File: src/rtl/led_fx_sequencer.sv
// led_fx_sequencer
// Multi-channel LED effect controller. Each channel holds an effect
// configuration (OFF, STATIC, BLINK, BREATH). A single duty-update engine
// visits every channel once per effect tick, one channel per clock. All
// channels share one free-running PWM counter. A per-channel shadow
// register latches the duty only at the counter wrap, so a duty change can
// never cut a PWM period short.
module led_fx_sequencer #(
   parameter int NUM_CH     = 6,
   parameter int PWM_BITS   = 8,
   parameter int TICK_DIV   = 27000,
   parameter int STEP       = 4,
   parameter int ACTIVE_LOW = 1
) (
   input  logic                clk,
   input  logic                rst_n,
   input  logic                cmd_valid,
   output logic                cmd_ready,
   input  logic [2:0]          cmd_ch,
   input  logic [1:0]          cmd_mode,
   input  logic [PWM_BITS-1:0] cmd_level,
   input  logic [7:0]          cmd_rate,
   output logic [NUM_CH-1:0]   led_out,
   output logic                busy
);

   localparam int DIV_W = (TICK_DIV > 1) ? $clog2(TICK_DIV) : 1;
   localparam int IDX_W = (NUM_CH > 1) ? $clog2(NUM_CH) : 1;
   localparam int EXT_W = PWM_BITS + 1;
   localparam logic [DIV_W-1:0]  DIV_LAST = DIV_W'(TICK_DIV - 1);
   localparam logic [IDX_W-1:0]  IDX_LAST = IDX_W'(NUM_CH - 1);
   localparam logic [EXT_W-1:0]  STEP_X   = EXT_W'(STEP);
   localparam logic [NUM_CH-1:0] LED_POL  = (ACTIVE_LOW != 0) ? '1 : '0;

   typedef enum logic [1:0] {
      MODE_OFF    = 2'd0,
      MODE_STATIC = 2'd1,
      MODE_BLINK  = 2'd2,
      MODE_BREATH = 2'd3
   } mode_t;

   typedef enum logic {
      ST_IDLE,
      ST_UPDATE
   } state_t;

   state_t               state;
   state_t               state_nxt;
   logic [IDX_W-1:0]     idx;
   logic [IDX_W-1:0]     idx_nxt;
   logic [DIV_W-1:0]     div_cnt;
   logic                 tick;
   logic                 cmd_accept;

   mode_t                ch_mode     [NUM_CH];
   logic [PWM_BITS-1:0]  ch_level    [NUM_CH];
   logic [7:0]           ch_rate     [NUM_CH];
   logic [7:0]           ch_rate_cnt [NUM_CH];
   logic [PWM_BITS-1:0]  ch_duty     [NUM_CH];
   logic [PWM_BITS-1:0]  ch_shadow   [NUM_CH];
   logic [NUM_CH-1:0]    ch_down;

   mode_t                cur_mode;
   logic [PWM_BITS-1:0]  cur_level;
   logic [PWM_BITS-1:0]  cur_duty;
   logic [7:0]           cur_rate;
   logic [7:0]           cur_rate_cnt;
   logic                 cur_down;

   logic [PWM_BITS-1:0]  upd_duty;
   logic [7:0]           upd_rate_cnt;
   logic                 upd_down;
   logic [EXT_W-1:0]     duty_x;
   logic [EXT_W-1:0]     duty_up;
   logic [EXT_W-1:0]     duty_dn;
   logic [PWM_BITS-1:0]  load_duty;

   logic [PWM_BITS-1:0]  pwm_cnt;
   logic [NUM_CH-1:0]    lit;

   assign tick       = (div_cnt == DIV_LAST);
   assign cmd_accept = cmd_valid && cmd_ready;
   assign load_duty  = ((cmd_mode == MODE_STATIC) || (cmd_mode == MODE_BLINK)) ? cmd_level : '0;

   // Effect tick divider: counts 0..TICK_DIV-1, tick is the last count.
   always_ff @(posedge clk or negedge rst_n) begin
      if (!rst_n) begin
         div_cnt <= '0;
      end else if (tick) begin
         div_cnt <= '0;
      end else begin
         div_cnt <= div_cnt + 1'b1;
      end
   end

   // Sequencer state and channel index registers.
   always_ff @(posedge clk or negedge rst_n) begin
      if (!rst_n) begin
         state <= ST_IDLE;
         idx   <= '0;
      end else begin
         state <= state_nxt;
         idx   <= idx_nxt;
      end
   end

   // Sequencer next state: idle accepts commands, update walks all channels.
   always_comb begin
      state_nxt = state;
      idx_nxt   = idx;
      cmd_ready = 1'b0;
      busy      = 1'b0;
      case (state)
         ST_IDLE: begin
            cmd_ready = 1'b1;
            if (tick) begin
               state_nxt = ST_UPDATE;
               idx_nxt   = '0;
            end
         end
         ST_UPDATE: begin
            busy = 1'b1;
            if (idx == IDX_LAST) begin
               state_nxt = ST_IDLE;
               idx_nxt   = '0;
            end else begin
               idx_nxt = idx + 1'b1;
            end
         end
         default: begin
            state_nxt = ST_IDLE;
            idx_nxt   = '0;
         end
      endcase
   end

   // Pick out the configuration of the channel the engine is visiting.
   always_comb begin
      cur_mode     = MODE_OFF;
      cur_level    = '0;
      cur_duty     = '0;
      cur_rate     = '0;
      cur_rate_cnt = '0;
      cur_down     = 1'b0;
      for (int c = 0; c < NUM_CH; c++) begin
         if (32'(idx) == c) begin
            cur_mode     = ch_mode[c];
            cur_level    = ch_level[c];
            cur_duty     = ch_duty[c];
            cur_rate     = ch_rate[c];
            cur_rate_cnt = ch_rate_cnt[c];
            cur_down     = ch_down[c];
         end
      end
   end

   // Effect step for the visited channel; breath math is one bit wider so it cannot wrap.
   always_comb begin
      upd_duty     = cur_duty;
      upd_rate_cnt = cur_rate_cnt;
      upd_down     = cur_down;
      duty_x       = {1'b0, cur_duty};
      duty_up      = duty_x + STEP_X;
      duty_dn      = duty_x - STEP_X;
      if (cur_rate_cnt != cur_rate) begin
         upd_rate_cnt = cur_rate_cnt + 8'd1;
      end else begin
         upd_rate_cnt = '0;
         case (cur_mode)
            MODE_OFF:    upd_duty = '0;
            MODE_STATIC: upd_duty = cur_level;
            MODE_BLINK:  upd_duty = (cur_duty == '0) ? cur_level : '0;
            MODE_BREATH: begin
               if (!cur_down) begin
                  if (duty_up >= {1'b0, cur_level}) begin
                     upd_duty = cur_level;
                     upd_down = 1'b1;
                  end else begin
                     upd_duty = duty_up[PWM_BITS-1:0];
                  end
               end else begin
                  if (duty_x <= STEP_X) begin
                     upd_duty = '0;
                     upd_down = 1'b0;
                  end else begin
                     upd_duty = duty_dn[PWM_BITS-1:0];
                  end
               end
            end
         endcase
      end
   end

   // Channel configuration: host commands (idle only) or the engine's step result.
   always_ff @(posedge clk or negedge rst_n) begin
      if (!rst_n) begin
         for (int c = 0; c < NUM_CH; c++) begin
            ch_mode[c]     <= MODE_OFF;
            ch_level[c]    <= '0;
            ch_rate[c]     <= '0;
            ch_rate_cnt[c] <= '0;
            ch_duty[c]     <= '0;
         end
         ch_down <= '0;
      end else begin
         for (int c = 0; c < NUM_CH; c++) begin
            if (cmd_accept && (32'(cmd_ch) == c)) begin
               ch_mode[c]     <= mode_t'(cmd_mode);
               ch_level[c]    <= cmd_level;
               ch_rate[c]     <= cmd_rate;
               ch_rate_cnt[c] <= '0;
               ch_duty[c]     <= load_duty;
               ch_down[c]     <= 1'b0;
            end else if (busy && (32'(idx) == c)) begin
               ch_rate_cnt[c] <= upd_rate_cnt;
               ch_duty[c]     <= upd_duty;
               ch_down[c]     <= upd_down;
            end
         end
      end
   end

   // Shared PWM counter, with duty copied into the shadows only at the wrap.
   always_ff @(posedge clk or negedge rst_n) begin
      if (!rst_n) begin
         pwm_cnt <= '0;
         for (int c = 0; c < NUM_CH; c++) begin
            ch_shadow[c] <= '0;
         end
      end else begin
         pwm_cnt <= pwm_cnt + 1'b1;
         if (pwm_cnt == '1) begin
            for (int c = 0; c < NUM_CH; c++) begin
               ch_shadow[c] <= ch_duty[c];
            end
         end
      end
   end

   // PWM compare; an all-ones shadow means fully on for the whole period.
   always_comb begin
      lit = '0;
      for (int c = 0; c < NUM_CH; c++) begin
         lit[c] = (pwm_cnt < ch_shadow[c]) || (ch_shadow[c] == '1);
      end
   end

   // Registered LED drive with board polarity applied.
   always_ff @(posedge clk or negedge rst_n) begin
      if (!rst_n) begin
         led_out <= LED_POL;
      end else begin
         led_out <= lit ^ LED_POL;
      end
   end

endmodule
File: config.mk
export PLATFORM = asap7
export DESIGN_NAME = led_fx_sequencer
export DESIGN_NICKNAME = d
export VERILOG_FILES = /design/src/rtl/led_fx_sequencer.sv
export SDC_FILE = /design/constraint.sdc
export NUM_CORES = 1
export LEC_CHECK = 0
export BUFFER_PORTS_ARGS = -buffer_cell BUFx2_ASAP7_75t_R
export CAP_MARGIN = 25
export CORE_ASPECT_RATIO = 0.7
export CORE_MARGIN = 3
export CORE_UTILIZATION = 48
export CORNER = WC
export DETAILED_ROUTE_END_ITERATION = 12
export GPL_TIMING_DRIVEN = 1
export PLACE_DENSITY = 0.66
export SETUP_SLACK_MARGIN = 20.0
export SYNTH_ARGS = -nofsm -noshare
export SYNTH_HDL_FRONTEND = slang
export SYNTH_SLANG_ARGS = --single-unit
File: constraint.sdc
# times in ps, capacitances in fF
create_clock -name clk -period 940 [get_ports clk]
set_clock_uncertainty 5 [all_clocks]
set_input_delay 94 -clock clk [delete_from_list [all_inputs] [get_ports clk]]
set_output_delay 94 -clock clk [all_outputs]
set_load 1 [all_outputs]
File: asap7_excerpts/config.mk
# Excerpt of asap7/config.mk
# The design's config.mk overrides what is set with ?=.
export DONT_USE_CELLS          = *x1p*_ASAP7* *xp*_ASAP7*
export DONT_USE_CELLS          += SDF* ICG*
export MIN_ROUTING_LAYER       ?= M2
export MIN_CLK_ROUTING_LAYER   ?= M4
export MAX_ROUTING_LAYER       ?= M7
File: asap7_excerpts/tech.lef
# Excerpt of asap7/lef/asap7_tech_1x_201209.lef
LAYER M1
  TYPE ROUTING ;
  DIRECTION VERTICAL ;
  PITCH 0.036 ;
  WIDTH 0.018 ;
END M1
LAYER M2
  TYPE ROUTING ;
  DIRECTION HORIZONTAL ;
  WIDTH 0.018 ;
  PITCH 0.045 0.036 ;
END M2
LAYER M3
  TYPE ROUTING ;
  DIRECTION VERTICAL ;
  PITCH 0.036 ;
  WIDTH 0.018 ;
END M3
LAYER M4
  TYPE ROUTING ;
  DIRECTION HORIZONTAL ;
  PITCH 0.048 ;
  WIDTH 0.024 ;
END M4
LAYER M5
  TYPE ROUTING ;
  DIRECTION VERTICAL ;
  PITCH 0.048 ;
  WIDTH 0.024 ;
END M5
LAYER M6
  TYPE ROUTING ;
  DIRECTION HORIZONTAL ;
  PITCH 0.064 ;
  WIDTH 0.032 ;
END M6
LAYER M7
  TYPE ROUTING ;
  DIRECTION VERTICAL ;
  PITCH 0.064 ;
  WIDTH 0.032 ;
  TYPE ROUTING ;
  DIRECTION VERTICAL ;
END M7
# Excerpt of asap7/lef/asap7sc7p5t_28_R_1x_220121a.lef
SITE asap7sc7p5t
  CLASS CORE ;
  SIZE 0.054 BY 0.270 ;
END asap7sc7p5t
File: asap7_excerpts/setRC.tcl
# Excerpt of asap7/setRC.tcl
# kohm/um and fF/um, for estimates until the routed wires are extracted.
set_layer_rc -layer M2 -resistance 4.62311E-02 -capacitance 1.84542E-01
set_layer_rc -layer M3 -resistance 3.63251E-02 -capacitance 1.53955E-01
set_layer_rc -layer M4 -resistance 2.03083E-02 -capacitance 1.89434E-01
set_layer_rc -layer M5 -resistance 1.93005E-02 -capacitance 1.71593E-01
set_layer_rc -layer M6 -resistance 1.18619E-02 -capacitance 1.76146E-01
set_layer_rc -layer M7 -resistance 1.25311E-02 -capacitance 1.47030E-01
set_wire_rc -signal -resistance 3.23151E-02 -capacitance 1.73323E-01
set_wire_rc -clock -resistance 5.13971E-02 -capacitance 1.44549E-01
File: asap7_excerpts/cells.lib
/* Parts of the Liberty data used for synthesis and timing (excerpt, values as in the source).
   Cells: for some kinds of gate, the type with the most instances after synthesis of the first run.
   It also covers part of the worst setup path after layout of the first run. Delay tables are given
   for some arcs of that path, cut to the rows and columns near its slews and loads. Where several
   tables fit an arc's edges, the slowest sets its delay; tables that set no delay on this path are
   left out. Units and nominal conditions, the same in each file, are given once. Other cells,
   attributes and tables are omitted. */
/* asap7/lib/NLDM/asap7sc7p5t_AO_RVT_SS_nldm_211120.lib.gz */
library (asap7sc7p5t_AO_RVT_SS_nldm_211120) {
  delay_model : table_lookup;
  capacitive_load_unit (1,ff);
  leakage_power_unit : "1pW";
  time_unit : "1ps";
  voltage_unit : "1V";
  input_threshold_pct_fall : 50;
  input_threshold_pct_rise : 50;
  nom_temperature : 100;
  nom_voltage : 0.63;
  output_threshold_pct_fall : 50;
  output_threshold_pct_rise : 50;
  slew_lower_threshold_pct_fall : 10;
  slew_lower_threshold_pct_rise : 10;
  slew_upper_threshold_pct_fall : 90;
  slew_upper_threshold_pct_rise : 90;
  operating_conditions (PVT_0P63V_100C) {
    process : 1;
    temperature : 100;
    voltage : 0.63;
  }
  lu_table_template (delay_template_7x7_x1) {
    variable_1 : input_net_transition;
    variable_2 : total_output_net_capacitance;
  }
  cell (AO21x1_ASAP7_75t_R) {
    area : 0.08748;
    leakage_power () {
      value : 1595.57;
    }
    pin (Y) {
      direction : output;
      function : "(A1 * A2) + (B)";
    }
    pin (A1) {
      direction : input;
      capacitance : 0.514506;
      rise_capacitance : 0.514506;
      fall_capacitance : 0.50706;
    }
    pin (A2) {
      direction : input;
      capacitance : 0.528252;
      rise_capacitance : 0.528014;
      fall_capacitance : 0.528252;
    }
    pin (B) {
      direction : input;
      capacitance : 0.529141;
      rise_capacitance : 0.525341;
      fall_capacitance : 0.529141;
    }
  }
  cell (AO32x1_ASAP7_75t_R) {
    area : 0.11664;
    pin (Y) {
      direction : output;
      function : "(A1 * A2 * A3) + (B1 * B2)";
      timing () {
        related_pin : "B1";
        timing_sense : positive_unate;
        timing_type : combinational;
        when : "(A1 * A2 * !A3 * B2)";
        cell_rise (delay_template_7x7_x1) {
          index_1 ("20, 40");
          index_2 ("2.88, 5.76, 11.52");
          values ( \
            "54.2877, 73.396, 110.421", \
            "60.68, 79.8145, 116.867" \
          );
        }
      }
    }
    pin (A1) {
      direction : input;
      capacitance : 0.466978;
      rise_capacitance : 0.464106;
      fall_capacitance : 0.466978;
    }
    pin (A2) {
      direction : input;
      capacitance : 0.382854;
      rise_capacitance : 0.382854;
      fall_capacitance : 0.380172;
    }
    pin (A3) {
      direction : input;
      capacitance : 0.431154;
      rise_capacitance : 0.431154;
      fall_capacitance : 0.427334;
    }
    pin (B1) {
      direction : input;
      capacitance : 0.415392;
      rise_capacitance : 0.415392;
      fall_capacitance : 0.415157;
    }
    pin (B2) {
      direction : input;
      capacitance : 0.373094;
      rise_capacitance : 0.373094;
      fall_capacitance : 0.368904;
    }
  }
}
/* asap7/lib/NLDM/asap7sc7p5t_INVBUF_RVT_SS_nldm_220122.lib.gz */
library (asap7sc7p5t_INVBUF_RVT_SS_nldm_211120) {
  lu_table_template (delay_template_7x7_x1) {
    variable_1 : input_net_transition;
    variable_2 : total_output_net_capacitance;
  }
  cell (BUFx5_ASAP7_75t_R) {
    area : 0.11664;
    pin (Y) {
      direction : output;
      function : "A";
      timing () {
        related_pin : "A";
        timing_sense : positive_unate;
        timing_type : combinational;
        cell_fall (delay_template_7x7_x1) {
          index_1 ("20, 40");
          index_2 ("23.04, 46.08, 92.16");
          values ( \
            "62.7509, 85.7981, 130.853", \
            "70.1283, 93.1997, 138.243" \
          );
        }
      }
    }
    pin (A) {
      direction : input;
      capacitance : 0.587514;
      rise_capacitance : 0.58747;
      fall_capacitance : 0.587514;
    }
  }
  cell (INVx4_ASAP7_75t_R) {
    area : 0.08748;
    pin (Y) {
      direction : output;
      function : "!A";
      timing () {
        related_pin : "A";
        timing_sense : negative_unate;
        timing_type : combinational;
        cell_fall (delay_template_7x7_x1) {
          index_1 ("80, 160");
          index_2 ("2.88, 5.76, 11.52");
          values ( \
            "23.169, 31.2518, 43.417", \
            "31.1597, 42.3885, 59.3723" \
          );
        }
      }
    }
    pin (A) {
      direction : input;
      capacitance : 2.17094;
      rise_capacitance : 2.17094;
      fall_capacitance : 2.16903;
    }
  }
}
/* asap7/lib/NLDM/asap7sc7p5t_OA_RVT_SS_nldm_211120.lib.gz */
library (asap7sc7p5t_OA_RVT_SS_nldm_211120) {
  lu_table_template (delay_template_7x7_x1) {
    variable_1 : input_net_transition;
    variable_2 : total_output_net_capacitance;
  }
  cell (OA31x2_ASAP7_75t_R) {
    area : 0.2187;
    pin (Y) {
      direction : output;
      function : "(A1 * B1) + (A2 * B1) + (A3 * B1)";
      timing () {
        related_pin : "A1";
        timing_sense : positive_unate;
        timing_type : combinational;
        cell_rise (delay_template_7x7_x1) {
          index_1 ("20, 40");
          index_2 ("1.44, 2.88, 5.76");
          values ( \
            "44.0823, 50.4466, 61.1703", \
            "51.0581, 57.365, 68.0816" \
          );
        }
      }
    }
    pin (A1) {
      direction : input;
      capacitance : 0.82115;
      rise_capacitance : 0.811199;
      fall_capacitance : 0.82115;
    }
    pin (A2) {
      direction : input;
      capacitance : 0.825409;
      rise_capacitance : 0.817764;
      fall_capacitance : 0.825409;
    }
    pin (A3) {
      direction : input;
      capacitance : 1.00409;
      rise_capacitance : 1.00409;
      fall_capacitance : 1.00095;
    }
    pin (B1) {
      direction : input;
      capacitance : 0.466158;
      rise_capacitance : 0.466158;
      fall_capacitance : 0.460457;
    }
  }
}
/* asap7/lib/NLDM/asap7sc7p5t_SEQ_RVT_SS_nldm_220123.lib */
library (asap7sc7p5t_SEQ_RVT_SS_nldm_220123) {
  cell (DFFASRHQNx1_ASAP7_75t_R) {
    area : 0.37908;
    leakage_power () {
      value : 4004.39;
    }
    pin (QN) {
      direction : output;
      function : "IQN";
    }
    pin (CLK) {
      direction : input;
      capacitance : 0.433982;
      rise_capacitance : 0.433982;
      fall_capacitance : 0.433396;
    }
    pin (D) {
      direction : input;
      capacitance : 0.527811;
      rise_capacitance : 0.527811;
      fall_capacitance : 0.521693;
    }
    pin (RESETN) {
      direction : input;
      capacitance : 0.704025;
      rise_capacitance : 0.704025;
      fall_capacitance : 0.701066;
    }
    pin (SETN) {
      direction : input;
      capacitance : 1.02641;
      rise_capacitance : 1.02641;
      fall_capacitance : 1.0259;
    }
    ff (IQN,IQNN) {
      clear : "!SETN";
      clocked_on : "CLK";
      next_state : "!D";
      preset : "!RESETN";
    }
  }
}
/* asap7/lib/NLDM/asap7sc7p5t_SIMPLE_RVT_SS_nldm_211120.lib.gz */
library (asap7sc7p5t_SIMPLE_RVT_SS_nldm_211120) {
  cell (NOR2x1_ASAP7_75t_R) {
    area : 0.08748;
    leakage_power () {
      value : 1352.53;
    }
    pin (Y) {
      direction : output;
      function : "(!A * !B)";
    }
    pin (A) {
      direction : input;
      capacitance : 0.940205;
      rise_capacitance : 0.913092;
      fall_capacitance : 0.940205;
    }
    pin (B) {
      direction : input;
      capacitance : 0.955654;
      rise_capacitance : 0.955654;
      fall_capacitance : 0.953931;
    }
  }
}
# The excerpt's cells in the synthesized netlist of the first run
# synth_cells_by_type
lib_cell	count	total_area_um2
DFFASRHQNx1	291	110.312
NOR2x1	164	14.347
AO21x1	163	14.259
AO32x1	25	2.916
OA31x2	5	1.094
INVx4	1	0.087
other types (42)	845	88.224
all cells	1494	231.239

# Worst setup path after layout of the first run, arc by arc
# With extracted wires. A load is pins plus wire; the timer also models wire resistance, so a delay can differ from the table's value at that load.
# layout_launch
path_type	register to register
launch_clk_at_ps	120.9
# layout_arcs
lib_cell	arc	edges	input_wire_delay_ps	in_slew_ps	fanout	load_cap_fF	cell_delay_ps	t_out_ps
DFFASRHQNx1	CLK->QN	rise->rise	0.0	24.1	7	6.57	131.5	252.5
INVx4	A->Y	rise->fall	0.6	114.7	2	1.26	21.3	274.4
BUFx5	A->Y	fall->fall	0.1	24.6	30	27.11	65.6	340.1
OR4x1	D->Y	fall->fall	7.6	73.5	1	0.48	65.3	413.0
OA211x2	C->Y	fall->fall	0.0	20.6	1	0.58	56.7	469.7
OA21x2	B->Y	fall->fall	0.0	19.9	10	8.80	49.1	518.9
OR4x1	B->Y	fall->fall	1.9	58.0	6	4.47	89.4	610.2
OA22x2	B2->Y	fall->fall	0.4	63.1	1	1.31	56.2	666.8
OAI21x1	B->Y	fall->rise	0.2	18.9	1	0.73	12.8	679.8
AO32x1	B1->Y	rise->rise	0.1	27.7	8	8.09	90.0	769.9
OR2x6	A->Y	rise->rise	0.9	127.4	4	2.94	61.2	831.9
AND4x1	D->Y	rise->rise	0.4	20.5	1	1.14	50.3	882.6
OA31x2	A1->Y	rise->rise	0.1	31.0	6	4.08	58.3	941.0
AO221x2	A2->Y	rise->rise	1.2	40.6	1	0.63	50.1	992.3
# layout_capture
t_arrival_ps	992.3
t_required_ps	1020.4
slack_ps	28.0

==> results of run 1 <==
-- metrics by stage --
stage	worst slack [ps]	instances	hold WS (ps)
finish	28.04	1949	4.668
global route	20.02	1949	1.322
CTS	31.53	1941	3.143
detailed placement	36.54	1911	77.95
global placement	49.56	1911	79.32
floorplan	134.4	1784	46.16
-- layout make-up --
class / instances / area share, %
clock inverter: 2 / 0.07480
clock buffer: 27 / 2.583
multi-input combinational: 1013 / 42.72
inverter: 71 / 1.254
timing repair buffer: 86 / 2.883
tie: 291 / 5.023
sequential: 291 / 43.53
tap: 168 / 1.933
-- cell families after synthesis --
group,after synthesis,share of synthesized area [%]
other,1,0.01892
xor gates and xnor gates,34,2.358
adders and majority gates,39,2.213
and+or+nand+nor,459,18.03
buffers and inverters,189,5.473
AOI/OAI and AO/OA,481,24.20
DFF,291,47.70
-- per-layer routing --
layer,GRT usage [%],routed length [um]
M2,23.50,2311
M7,0,0
M3,14.78,2454
M6,0.1077,8
M5,0.9541,98
M4,3.972,1055
-- Yosys cell counts, types with 2 or more instances --
master       count  area [sq um]
DFFASRHQNx1    291         110.3
XNOR2x2         17         2.726
AO32x1          25         2.916
OR3x1           52         4.549
AND5x1           2        0.2333
AO21x2           2        0.2041
AND3x1          22         1.925
OA211x2         22         2.566
BUFx6f           7         1.021
INVx2            2        0.1166
OA22x2          18         2.624
AO21x1         163         14.26
OA222x2         17         2.974
OA31x2           5         1.094
AOI211x1         4        0.6998
AND4x1          11         1.123
AO22x1          15         1.968
BUFx2          100         7.290
NAND2x2          6        0.8748
XOR2x2          17         2.726
AND2x2          89         7.786
OAI21x1         36         4.199
AO221x1         21         3.062
OA33x2           3        0.4374
AO221x2         12         1.925
NOR2x1         164         14.35
AOI21x1         39         4.549
NAND2x1         57         4.986
BUFx3            9        0.7873
OAI22x1         41         5.978
AND2x4           2        0.2916
AOI22x1          4        0.5832
NOR3x1           6        0.9623
OR4x1           21         2.143
OA21x2          50         5.103
MAJx2           39         5.118
INVx1           68         2.974
OR2x2           25         2.187
-- report_power, final --
group	switching [mW]	internal, mW	total (mW)
logic	0.0714	0.0735	0.147
clock network	0.0978	0.113	0.211
registers	0.0317	0.246	0.278
-- worst min-delay path by stage --
stage,cells past startpoint,slack [ps],endpoint,from
global route,2,1,ch_rate[3],cmd_rate[3]
detailed placement,1,78,ch_down[4],ch_down[4]
global placement,1,79,ch_rate_cnt[8],ch_rate_cnt[8]
finish,2,5,ch_shadow[15],rst_n
CTS,2,3,ch_rate[34],cmd_rate[2]
floorplan,0,46,led_out[0],rst_n
-- state kept, by name, summed over array words and instances, names as in the netlist --
signal,cells
led_out,6
ch_shadow,48
state,1
pwm_cnt,8
ch_mode,12
ch_rate,48
ch_down,6
div_cnt,15
ch_rate_cnt,48
ch_level,48
ch_duty,48
idx,3
-- timing repair --
item,in CTS,in global routing
hold endpoints to repair,61,0
gates resized for setup,0,2
endpoints found under the setup margin,0,48
hold buffers,1,0
setup buffers,0,8
==> summary.txt, run 1 <==
Job
  – Max Cap Viol: 0

Critical path
  – Worst Setup EP: ch_duty[21]
  – Worst setup path class: flop to flop
  – Slowest cell on crit path: DFFASRHQNx1
  – Crit-path max FO: 30
  – Crit-path cells: INVx4 > BUFx5 > OR4x1 > OA211x2 > OA21x2 > OR4x1 > OA22x2 > OAI21x1 > AO32x1 > OR2x6 > AND4x1 > OA31x2 > AO221x2
  – CP Launch Point: idx[0]
  – CP bufs+invs: 2
  – CP Capture Type: flop
  – Reg2Reg Capture Point: ch_duty[21]
  – Crit path DAT: 992 ps
  – FF-to-FF Start: idx[0]
  – CP dominant cell by count: OR4x1
  – CP top delay family: compound AO/OA/AOI/OAI gates
  – FF-to-FF path depth: 13
  – Worst path required time: 1020 ps
  – Number of stages on the worst setup path: 13
  – Startpoint Class: flop
  – Reg-to-reg slack, setup: 28 ps
  – CP max stage delay: 132 ps

Die
  – Die width: 32.23 um
  – I/O Pins: 32
  – Row Count: 67
  – Starting Density: 48.81%
  – Core Area: 473.8 sq um
  – Die ar.: 785.3 sq um
  – Die H: 24.36 um

Status
  – Status: finished clean

STA
  – F_max: 1097 MHz
  – Max_slew headroom: 13.22%
  – Slew at the pin with the worst max-slew slack: 277.7 ps
  – Hold Vio Cnt, Final: 0
  – Max-slew violation total from the final report: 0
  – # setup viols final: 0
  – RSZ-0062 raised after global routing: false
  – TNS Setup: 0 ps
  – Minimum clock period: 912.0 ps
  – Period utilization: 97.02%

Layout
  – Layout area overhead: 9.584%
  – Area of the multi-input gates: 108.2 sq um
  – FF/Latch Area: 110.3 sq um
  – Share of cells above drive strength 1: 25.10%
  – Fill cells: 2,503
  – # diodes: 0
  – Post-layout instance area: 253.4 sq um
  – Post-layout nets: 1,795
  – Util after Layout: 53.49%
  – Most frequent cells in the layout: 291 x DFFASRHQNx1, 291 x TIEHIx1, 164 x NOR2x1, 163 x AO21x1, 89 x AND2x2

Yosys
  – Count of cell types in the netlist: 48
  – #FFs+latches synth: 291
  – Cell Area, Synth: 231.2 sq um
  – FFs w/ async S/R, synth: 100.0%
  – Synth Warn #: 1
  – Sequential fraction of the synthesis area: 47.70%
  – Synth Flop Type: DFFASRHQNx1
  – Cells after Synth: 1,494
  – Syn avg cell area: 0.1548 sq um

CTS
  – TritonCTS clock tree: done
  – CTS H-tree lvls: 1
  – Root buffer cell: BUFx8
  – Total CTS buffers: 17
  – Clock Pin Slew Worst Setup and Hold Paths: 24 ps
  – Clk sink count: 291
  – Worst-skew pair later-pin latency: 124 ps
  – CTS max path bufs: 3

Route
  – Drt drc: 0
  – Avg WL per Cell: 3.042 um
  – DR iter-0 viols: 578
  – Drt first pass iters: 4
  – Final wirelength: 5928 um
  – Remaining antenna violation count: 0
  – Number of vias after detailed routing: 16,497
  – Vias/cell: 8.464

GRT
  – Vias in the first global route: 13,837
  – GR Overflow Total: 0
  – GRT Overall Usage: 8.777%
  – Largest net degree at the start of global routing: 76
  – First-pass GRT wire length: 8682 um

Place
  – Number of port buffers: 31
  – Placement Cell Area: 245.7 sq um
  – Routability cong.: 0.6123
  – HPWL after detailed placement: 4188 um

Power
  – Overall power: 636.0 uW
  – Worst VDD drop: 1.208 mV
  – P_leak: 2552 nW
  – Power Density: 2510 nW/um^2

Min path
  – Class of the worst hold path: input port to asynchronous set/reset pin
No activity file was read; power rests on OpenSTA's default activity.
==> run 2: changes to the inputs <==
--- a/config.mk
+++ b/config.mk
@@ -14,6 +14,7 @@
 export DETAILED_ROUTE_END_ITERATION = 12
 export GPL_TIMING_DRIVEN = 1
 export PLACE_DENSITY = 0.66
+export REMOVE_ABC_BUFFERS = 1
 export SETUP_SLACK_MARGIN = 20.0
 export SYNTH_ARGS = -nofsm -noshare
 export SYNTH_HDL_FRONTEND = slang
==> run 2 against run 1 <==
  * Global-route usage grew 0.33 points
  * Clock power about the same
  * Critical path depth is the same
  * Flip-flop and latch count unchanged
  * Core utilization increased by 0.12 points
  * Maximum frequency about the same
  * Count of clock-buffer cells in the layout is 3 lower
  * Via count increased by 0.72%
  * Setup slack improved by 0.87 ps
  * Sequential share of layout area decreased by 0.098 points
  * First-iteration DRC count fell by 2.2%
  * Final cell count is 0.46% higher
  * Critical endpoint is now ch_duty[6]
  * Highest routed layer unchanged
==> summary.txt, run 2 (same netlist as run 1, synthesis figures left out) <==
Layout
  – Layout area overhead: 9.830%
  – # diodes: 0 (unchanged)
  – Most frequent cells in the layout: 291 x DFFASRHQNx1, 291 x TIEHIx1, 164 x NOR2x1, 162 x AO21x1, 89 x AND2x2
  – Share of cells above drive strength 1: 25.64% (+0.54 points)
  – Post-layout nets: 1,804 (+0.50%)

GRT
  – GR Overflow Total: 0 (unchanged)
  – Vias in the first global route: 14,093 (+1.9%)
  – Largest net degree at the start of global routing: 78 (+2.6%)
  – GRT Overall Usage: 9.111% (+0.33 points)
  – First-pass GRT wire length: 8955 um (+3.1%)

CTS
  – CTS max path bufs: 3 (unchanged)
  – Total CTS buffers: 17 (unchanged)
  – CTS H-tree lvls: 1 (unchanged)
  – Clk sink count: 291 (unchanged)
  – Worst-skew pair later-pin latency: 125 ps (about the same)
  – Clock Pin Slew Worst Setup and Hold Paths: 23 ps (about the same)
  – Root buffer cell: BUFx8
  – TritonCTS clock tree: done

STA
  – Minimum clock period: 911.1 ps (-0.8743 ps)
  – Period utilization: 96.92% (about the same)
  – Slew at the pin with the worst max-slew slack: 283.9 ps (+6.175 ps)
  – # setup viols final: 0 (unchanged)
  – RSZ-0062 raised after global routing: false
  – Hold Vio Cnt, Final: 0 (unchanged)
  – F_max: 1098 MHz (about the same)
  – Max-slew violation total from the final report: 0 (unchanged)
  – TNS Setup: 0 ps (unchanged)
  – Max_slew headroom: 11.29% (-1.9 points)
  – Hold_ws: 3.132 ps (-1.535 ps)

Die
  – Die H: 24.36 um (unchanged)
  – Starting Density: 48.81% (unchanged)
  – I/O Pins: 32 (unchanged)
  – Row Count: 67 (unchanged)
  – Die width: 32.23 um (unchanged)
  – Die ar.: 785.3 sq um (unchanged)
  – Core Area: 473.8 sq um (unchanged)

Critical path
  – Startpoint Class: flop
  – CP Capture Type: flop
  – Worst path required time: 1042 ps (+22 ps)
  – Crit path DAT: 1014 ps (+21 ps)
  – Worst setup path class: flop to flop
  – Crit-path max FO: 15 (-50%)

Route
  – WL M3: 2550 um (+3.9%)
  – Avg WL per Cell: 3.128 um (+2.8%)
  – Vias/cell: 8.486 (+0.25%)
  – Drt first pass iters: 4 (unchanged)
  – Final wirelength: 6125 um (+3.3%)
  – Remaining antenna violation count: 0 (unchanged)
  – Number of vias after detailed routing: 16,615 (+0.72%)
  – DR iter-0 viols: 565 (-2.2%)
  – M4 wire len: 1128 um (+6.9%)
  – Drt drc: 0 (unchanged)
  – Max Used Layer: M6
  – M2 WL: 2317 um (+0.26%)

Place
  – Routability cong.: 0.6420 (+4.9%)
  – HPWL after detailed placement: 4312 um (+3.0%)
  – Number of port buffers: 31 (unchanged)

Min path
  – Class of the worst hold path: input port to asynchronous set/reset pin

Status
  – Status: finished clean

Power
  – Worst VDD drop: 1.158 mV (-4.1%)
  – P_leak: 2570 nW (+0.72%)
  – Power Density: 2503 nW/um^2 (-0.28%)

Job
  – Max Cap Viol: 0 (unchanged)
## run 2: cell types whose count changed in the layout (fill, tap and decap cells not counted), sizes merged
cell  previous run  this run
INV             73        76
BUF            113       119
## run 2: report_power, final
group / leakage, nW / switching (mW) / internal (mW)
clock: 136 / 0.100 / 0.108
combinational: 1820 / 0.0727 / 0.0734
sequential: 615 / 0.0330 / 0.246
## run 2: final timing paths
path                        startpoint            end  slack, ps  depth (start not counted)
max in group asynchronous        rst_n    ch_rate[12]        701                          3
min                              rst_n  ch_shadow[10]          3                          2
max                             idx[1]     ch_duty[6]         29                         13
min in group clk           cmd_rate[4]    ch_rate[28]          7                          2
min reg2reg                 ch_down[5]     ch_down[5]         79                          1
max reg2reg                     idx[1]     ch_duty[6]         29                         13
## run 2: what timing repair did
| action | CTS | global route |
|---|---|---|
| resized for setup | 1 | 6 |
| pin swaps | 0 | 2 |
| endpoints found under the setup margin | 12 | 48 |
| hold endpoints to repair | 57 | 4 |
| setup buffers | 0 | 9 |
| hold buffers | 1 | 2 |
## run 2: cell type report
type                    instances  area [sq um]
fillers                      2427         219.8
flip-flops and latches        291         110.3
multi-input cells            1013         108.3
tie cells                     291         12.73
repair buffers                 95         8.034
clock buffers                  24         6.124
well taps                     168         4.899
inverters                      71         3.178
clock inverters                 5        0.4082
## run 2: stage by stage
step	worst slack, ps	instances	cell area (sq um)	utilization [%]	power (mW)
detailed placement	21.96	1917	246.2	51.97	0.4275
global placement	26.37	1917	246.2	51.97	0.4267
finish	28.92	1958	254.0	53.61	0.6357
global route	20.38	1958	254.0	53.61	0.6532
floorplan	-282.2	1666	234.4	-	0.3952
CTS	23.19	1947	252.9	53.37	0.6340
## run 2: layer usage
metal | vias to the layer above | GRT usage, %
M7 | - | 0
M2 | 9438 | 23.82
M6 | 0 | 0
M1 | 5546 | -
M4 | 105 | 4.438
M3 | 1520 | 15.56
M5 | 6 | 1.080
## run 2: critical path, cell delays in order, from the launching register on
cell and delay (ps):
DFFASRHQNx1 124, BUFx6f 59, OR2x2 51, OR2x2 62
BUFx2 62, OAI22x1 25, OR3x1 54, XOR2x2 46
OR4x1 55, OR5x2 117, BUFx2 65, AO221x1 55
OA31x2 49, AO221x2 58
